`config.mk`:
```
export PLATFORM = ihp-sg13g2
export DESIGN_NAME = phase_sequencer
export DESIGN_NICKNAME = d
export VERILOG_FILES = /design/src/rtl/vr_pkg.sv /design/src/rtl/phase_sequencer.sv
export SDC_FILE = /design/constraint.sdc
export NUM_CORES = 1
export LEC_CHECK = 0
export BUFFER_PORTS_ARGS = -buffer_cell sg13g2_buf_2
export CORE_MARGIN = 20
export CORE_UTILIZATION = 45
export CTS_BUF_LIST = sg13g2_buf_4 sg13g2_buf_8
export DETAILED_ROUTE_END_ITERATION = 12
export HOLD_SLACK_MARGIN = 0.08
export PLACE_DENSITY = 0.76
export SLEW_MARGIN = 5
export SYNTH_ARGS = -nofsm -noshare
export SYNTH_HDL_FRONTEND = slang
export SYNTH_SLANG_ARGS = --single-unit
```
`constraint.sdc`:
```
create_clock -name clk -period 1.3 [get_ports clk]
set_input_delay 0.065 -clock clk [delete_from_list [all_inputs] [get_ports clk]]
set_output_delay 0.065 -clock clk [all_outputs]
set_load 0.005 [all_outputs]
```
`src/rtl/vr_pkg.sv`:
```
// ---------------------------------------------------------------------------
// vr_pkg
// Shared definitions for the instruction phase sequencer and its controller:
//   - phase encodings (INST_ADDR=0 .. STORE=7)
//   - sequencer state encodings (IDLE/RUN/STEP/HALTED)
//   - widths PHASE_W and ICOUNT_W
//   - phase_next(): modulo-8 phase increment
// ---------------------------------------------------------------------------
package vr_pkg;

   localparam int PHASE_W  = 3;
   localparam int ICOUNT_W = 16;

   typedef enum logic [PHASE_W-1:0] {
      INST_ADDR  = 3'd0,
      INST_FETCH = 3'd1,
      DECODE     = 3'd2,
      OPER_ADDR  = 3'd3,
      OPER_FETCH = 3'd4,
      EXECUTE    = 3'd5,
      WRITEBACK  = 3'd6,
      STORE      = 3'd7
   } phase_e;

   typedef enum logic [1:0] {
      IDLE   = 2'd0,
      RUN    = 2'd1,
      STEP   = 2'd2,
      HALTED = 2'd3
   } state_e;

   // The only phase at which a halt strobe from decode is honoured.
   localparam phase_e HALT_PHASE = OPER_FETCH;

   // Wraps STORE -> INST_ADDR naturally through the 3-bit add.
   function automatic phase_e phase_next(input phase_e p);
      return phase_e'(p + 3'd1);
   endfunction

endpackage

```
`src/rtl/phase_sequencer.sv`:
```
// ---------------------------------------------------------------------------
// phase_sequencer
// Steps the controller through the eight phases of each instruction and
// tracks the run/step/halt state of the machine.
//
// Ports:
//   clk        in   sole clock, rising edge
//   rst_n      in   asynchronous active-low reset
//   start      in   run continuously (from IDLE) or resume (from HALTED)
//   step       in   execute exactly one instruction (from IDLE)
//   stop       in   leave RUN at the next instruction boundary
//   halt       in   halt strobe from decode, honoured at phase 4 only
//   mem_ready  in   low freezes all sequencing for that cycle
//   phase      out  current instruction phase 0..7
//   state      out  IDLE=0, RUN=1, STEP=2, HALTED=3
//   halted     out  state == HALTED
//   busy       out  state is RUN or STEP
//   icount     out  completed-instruction count, wraps modulo 2^16
// ---------------------------------------------------------------------------
module phase_sequencer
   import vr_pkg::*;
(
   input  logic                clk,
   input  logic                rst_n,
   input  logic                start,
   input  logic                step,
   input  logic                stop,
   input  logic                halt,
   input  logic                mem_ready,
   output logic [PHASE_W-1:0]  phase,
   output logic [1:0]          state,
   output logic                halted,
   output logic                busy,
   output logic [ICOUNT_W-1:0] icount
);

   state_e               state_r;
   phase_e               phase_r;
   logic [ICOUNT_W-1:0]  icount_r;
   logic                 stop_pend_r;

   logic at_wrap;
   logic halt_hit;
   logic stop_seen;

   assign at_wrap   = (phase_r == STORE);
   assign halt_hit  = halt && (phase_r == HALT_PHASE);
   // A stop arriving on the boundary cycle itself still ends the run there.
   assign stop_seen = stop_pend_r | stop;

   always_ff @(posedge clk or negedge rst_n) begin
      if (!rst_n) begin
         state_r     <= IDLE;
         phase_r     <= INST_ADDR;
         icount_r    <= '0;
         stop_pend_r <= 1'b0;
      end else begin
         unique case (state_r)
            IDLE: begin
               // phase is already INST_ADDR here: IDLE is only entered on a wrap or reset.
               if (mem_ready) begin
                  if (start) begin
                     state_r <= RUN;
                  end else if (step) begin
                     state_r <= STEP;
                  end
               end
            end

            RUN: begin
               // Capture stop even during a stall so the request is never lost.
               if (stop) begin
                  stop_pend_r <= 1'b1;
               end
               if (mem_ready) begin
                  if (halt_hit) begin
                     state_r     <= HALTED;
                     stop_pend_r <= 1'b0;
                  end else begin
                     phase_r <= phase_next(phase_r);
                     if (at_wrap) begin
                        icount_r <= icount_r + ICOUNT_W'(1);
                        if (stop_seen) begin
                           state_r     <= IDLE;
                           stop_pend_r <= 1'b0;
                        end
                     end
                  end
               end
            end

            STEP: begin
               if (mem_ready) begin
                  if (halt_hit) begin
                     state_r <= HALTED;
                  end else begin
                     phase_r <= phase_next(phase_r);
                     if (at_wrap) begin
                        icount_r <= icount_r + ICOUNT_W'(1);
                        state_r  <= IDLE;
                     end
                  end
               end
            end

            HALTED: begin
               // Resume continues the frozen instruction, so phase moves 4 -> 5 now.
               if (mem_ready && start) begin
                  state_r <= RUN;
                  phase_r <= phase_next(phase_r);
               end
            end
         endcase
      end
   end

   assign phase  = phase_r;
   assign state  = state_r;
   assign icount = icount_r;
   assign halted = (state_r == HALTED);
   assign busy   = (state_r == RUN) || (state_r == STEP);

endmodule

```
==> out/metrics.cfg <==
[placed_design]
dpl.cell_count=149
hpwlAfterDp_um=2860
gp_congestion=0.489
placed_area_sq_mm=0.00230
portBuffers=29
place_ws_ps=102

[routing]
first_pass_iters=4
vias=905
wl_metal3_um=1480
wl_metal2_um=1950
drt_iter0_drc=57
post_drt_wl_per_cell_um=22.0
wl_metal4_um=40
vias_per_cell=5.73
ant_nets=0
finalWirelength_um=3470
drc_errors=0
maxUsedRoutingLayer=Metal4

[timing]
fin_tns_setup_ps=0
finalSetupViolCount=0
worst_pin_slew_ps=371
period_minus_slack_ps=1190
fin_worst_skew_ps=0.436
timing.final.ws_setup_ps=113
final_max_slew_viol_count=0
drv_fanout=0
fmax_ghz=0.842
period_share_pct=91.3
hold_violations=0
relSlewSlack_pct=85.2
rsz0062_at_grt=true

[floorplan]
fp.coreArea_sq_mm=0.00401
die_y_um=107
die_x_um=107
taps=0
die-area_sq_mm=0.0114
row_count=16
ioPinCount=30
initial_utilization_pct=49.9

[logic_synthesis]
ys_seq_area_share_pct=53.9
ys_dominant_reg_cell=dfrbpq_1
syn-cell-area_sq_mm=0.00200
synth-seq-cells=22
synth_top_area_cell=dfrbpq_1
yosysTopAreaCellShare_pct=53.9
synth_common_cells=dfrbpq_1 (22), xnor2_1 (16), nand2_1 (14)
synth_most_common_cell=dfrbpq_1
synthTopCellsByArea=dfrbpq_1 (54%), xnor2_1 (12%), nand2_1 (5.1%)
synth.distinct_cells=22
synth.avg_cell_area_sq_um=17.9
synthesis.nets=119
synth-warning-count=1
synth_cells=112

[clocking]
cts_tree=done
cts.sinks=22
clockRootBuffer=buf_4
clk_latency_ps=180
path_clk_slew_ps=40
clk_path_buf_depth=2
cts.htree.levels=2
numCtsBuffers=5

[worst_setup_path]
crit_type=register to register
r2r-start=icount[1]$_DFFE_PN0P_
start_kind=register
critPathLaunch=icount[1]$_DFFE_PN0P_
crit_arrival_ps=1250
path_max_fanout=8
end_kind=register
crit_required_ps=1370

[job]
max_cap_violations=0

[worst_hold_path]
worstHoldStart=halt
timing.hold.worst.class=input pin to register

[grt]
grt_pass1_vias=924
grt_pass1_wl_um=5750
grt_max_degree=9
overflow=0
gr-usage-all-layers_pct=4.66
antenna_found_initial=0

[pwr]
finalPower_w=0.00198
power.density_mw_per_mm2=819
peakVddDrop_mv=11.0
leakage_nw=110

[final_layout]
syn2layout_area_growth_pct=21.1
instances_no_fill=158
design_area_sq_mm=0.00242
drive_above_1_share_pct=22.2
diodes=0
fin_nets=165

[outcome]
outcome=complete, no violations

==> worst max-delay path, stage by stage (launching register included) <==
cell and delay [ps]:
dfrbpq_1 250, nand4_1 190, nor4_2 310, nand4_1 190, xnor2_1 130
==> registers in the layout (all words and copies together) (netlist names) <==
signal	cells
state	2
icount	16
phase	3
stop_pend_r	1
==> stage by stage <==
| step | utilization (%) | hold slack (ps) |
|---|---|---|
| detailed placement | 57.5 | 256 |
| finish | 60.4 | 145 |
| global placement | 57.5 | 254 |
| CTS | 60.4 | 148 |
| global route | 60.4 | 172 |
| floorplan | - | 162 |
==> worst paths after layout <==
kind | end | slack (ps) | depth (start not counted)
setup / recovery | icount[15]$_DFFE_PN0P_ | 110 | 4
hold / removal | stop_pend_r$_DFFE_PN0P_ | 140 | 4
setup reg to reg | icount[15]$_DFFE_PN0P_ | 110 | 4
hold reg to reg | stop_pend_r$_DFFE_PN0P_ | 290 | 2
max in group asynchronous | icount[8]$_DFFE_PN0P_ | 600 | 3
min in group asynchronous | icount[7]$_DFFE_PN0P_ | 420 | 2
==> routing by layer <==
layer | vias up | GRT usage (%)
Metal1 | 496 | -
Metal4 | 0 | 0
Metal2 | 394 | 12.3
Metal3 | 15 | 7.05
Metal5 | - | 0
==> cells by family after synthesis <==
group | after synthesis | share of synthesized area (%)
buf+inv | 8 | 3.18
compound gates | 15 | 7.26
simple gates | 48 | 21.9
xor+xnor | 19 | 13.8
flops | 22 | 53.9
==> final cells by class <==
class                   instances  area, sq um
multi-input cells              82          858
clock buffers                   5         72.6
inverters                       6         32.7
flip-flops and latches         22         1080
repair buffers                 41          368
clock inverters                 2         10.9
fillers                       223         1590
==> power breakdown <==
group | internal, W | switching [W]
logic | 0.000228 | 0.000292
registers | 0.00111 | 0.0000694
clock network | 0.000146 | 0.000139
==> timing repair <==
item                       4_1_cts  5_1_grt
setup buffers                    0        0
hold buffers                     2        0
hold endpoints to repair         2        0
gates resized for setup          0        0
setup endpoints to repair        0        2
==> placed cells by master, fill, tap and decap left out, drive strengths merged <==
master / Yosys / final
nor2b: 3 / 3
a221oi: 1 / 1
dfrbpq: 22 / 22
dlygate4sd3: 0 / 2
xnor2: 16 / 16
and2: 3 / 3
o21ai: 7 / 7
and3: 1 / 1
nand2: 14 / 14
nor4: 3 / 3
nor3: 2 / 2
nand2b: 1 / 1
xor2: 3 / 3
inv: 6 / 8
nand3: 8 / 8
nand4: 7 / 7
a22oi: 2 / 2
nand3b: 1 / 1
a21oi: 5 / 5
buf: 2 / 44
nor2: 5 / 5
Power figures use the tool's default switching activity.
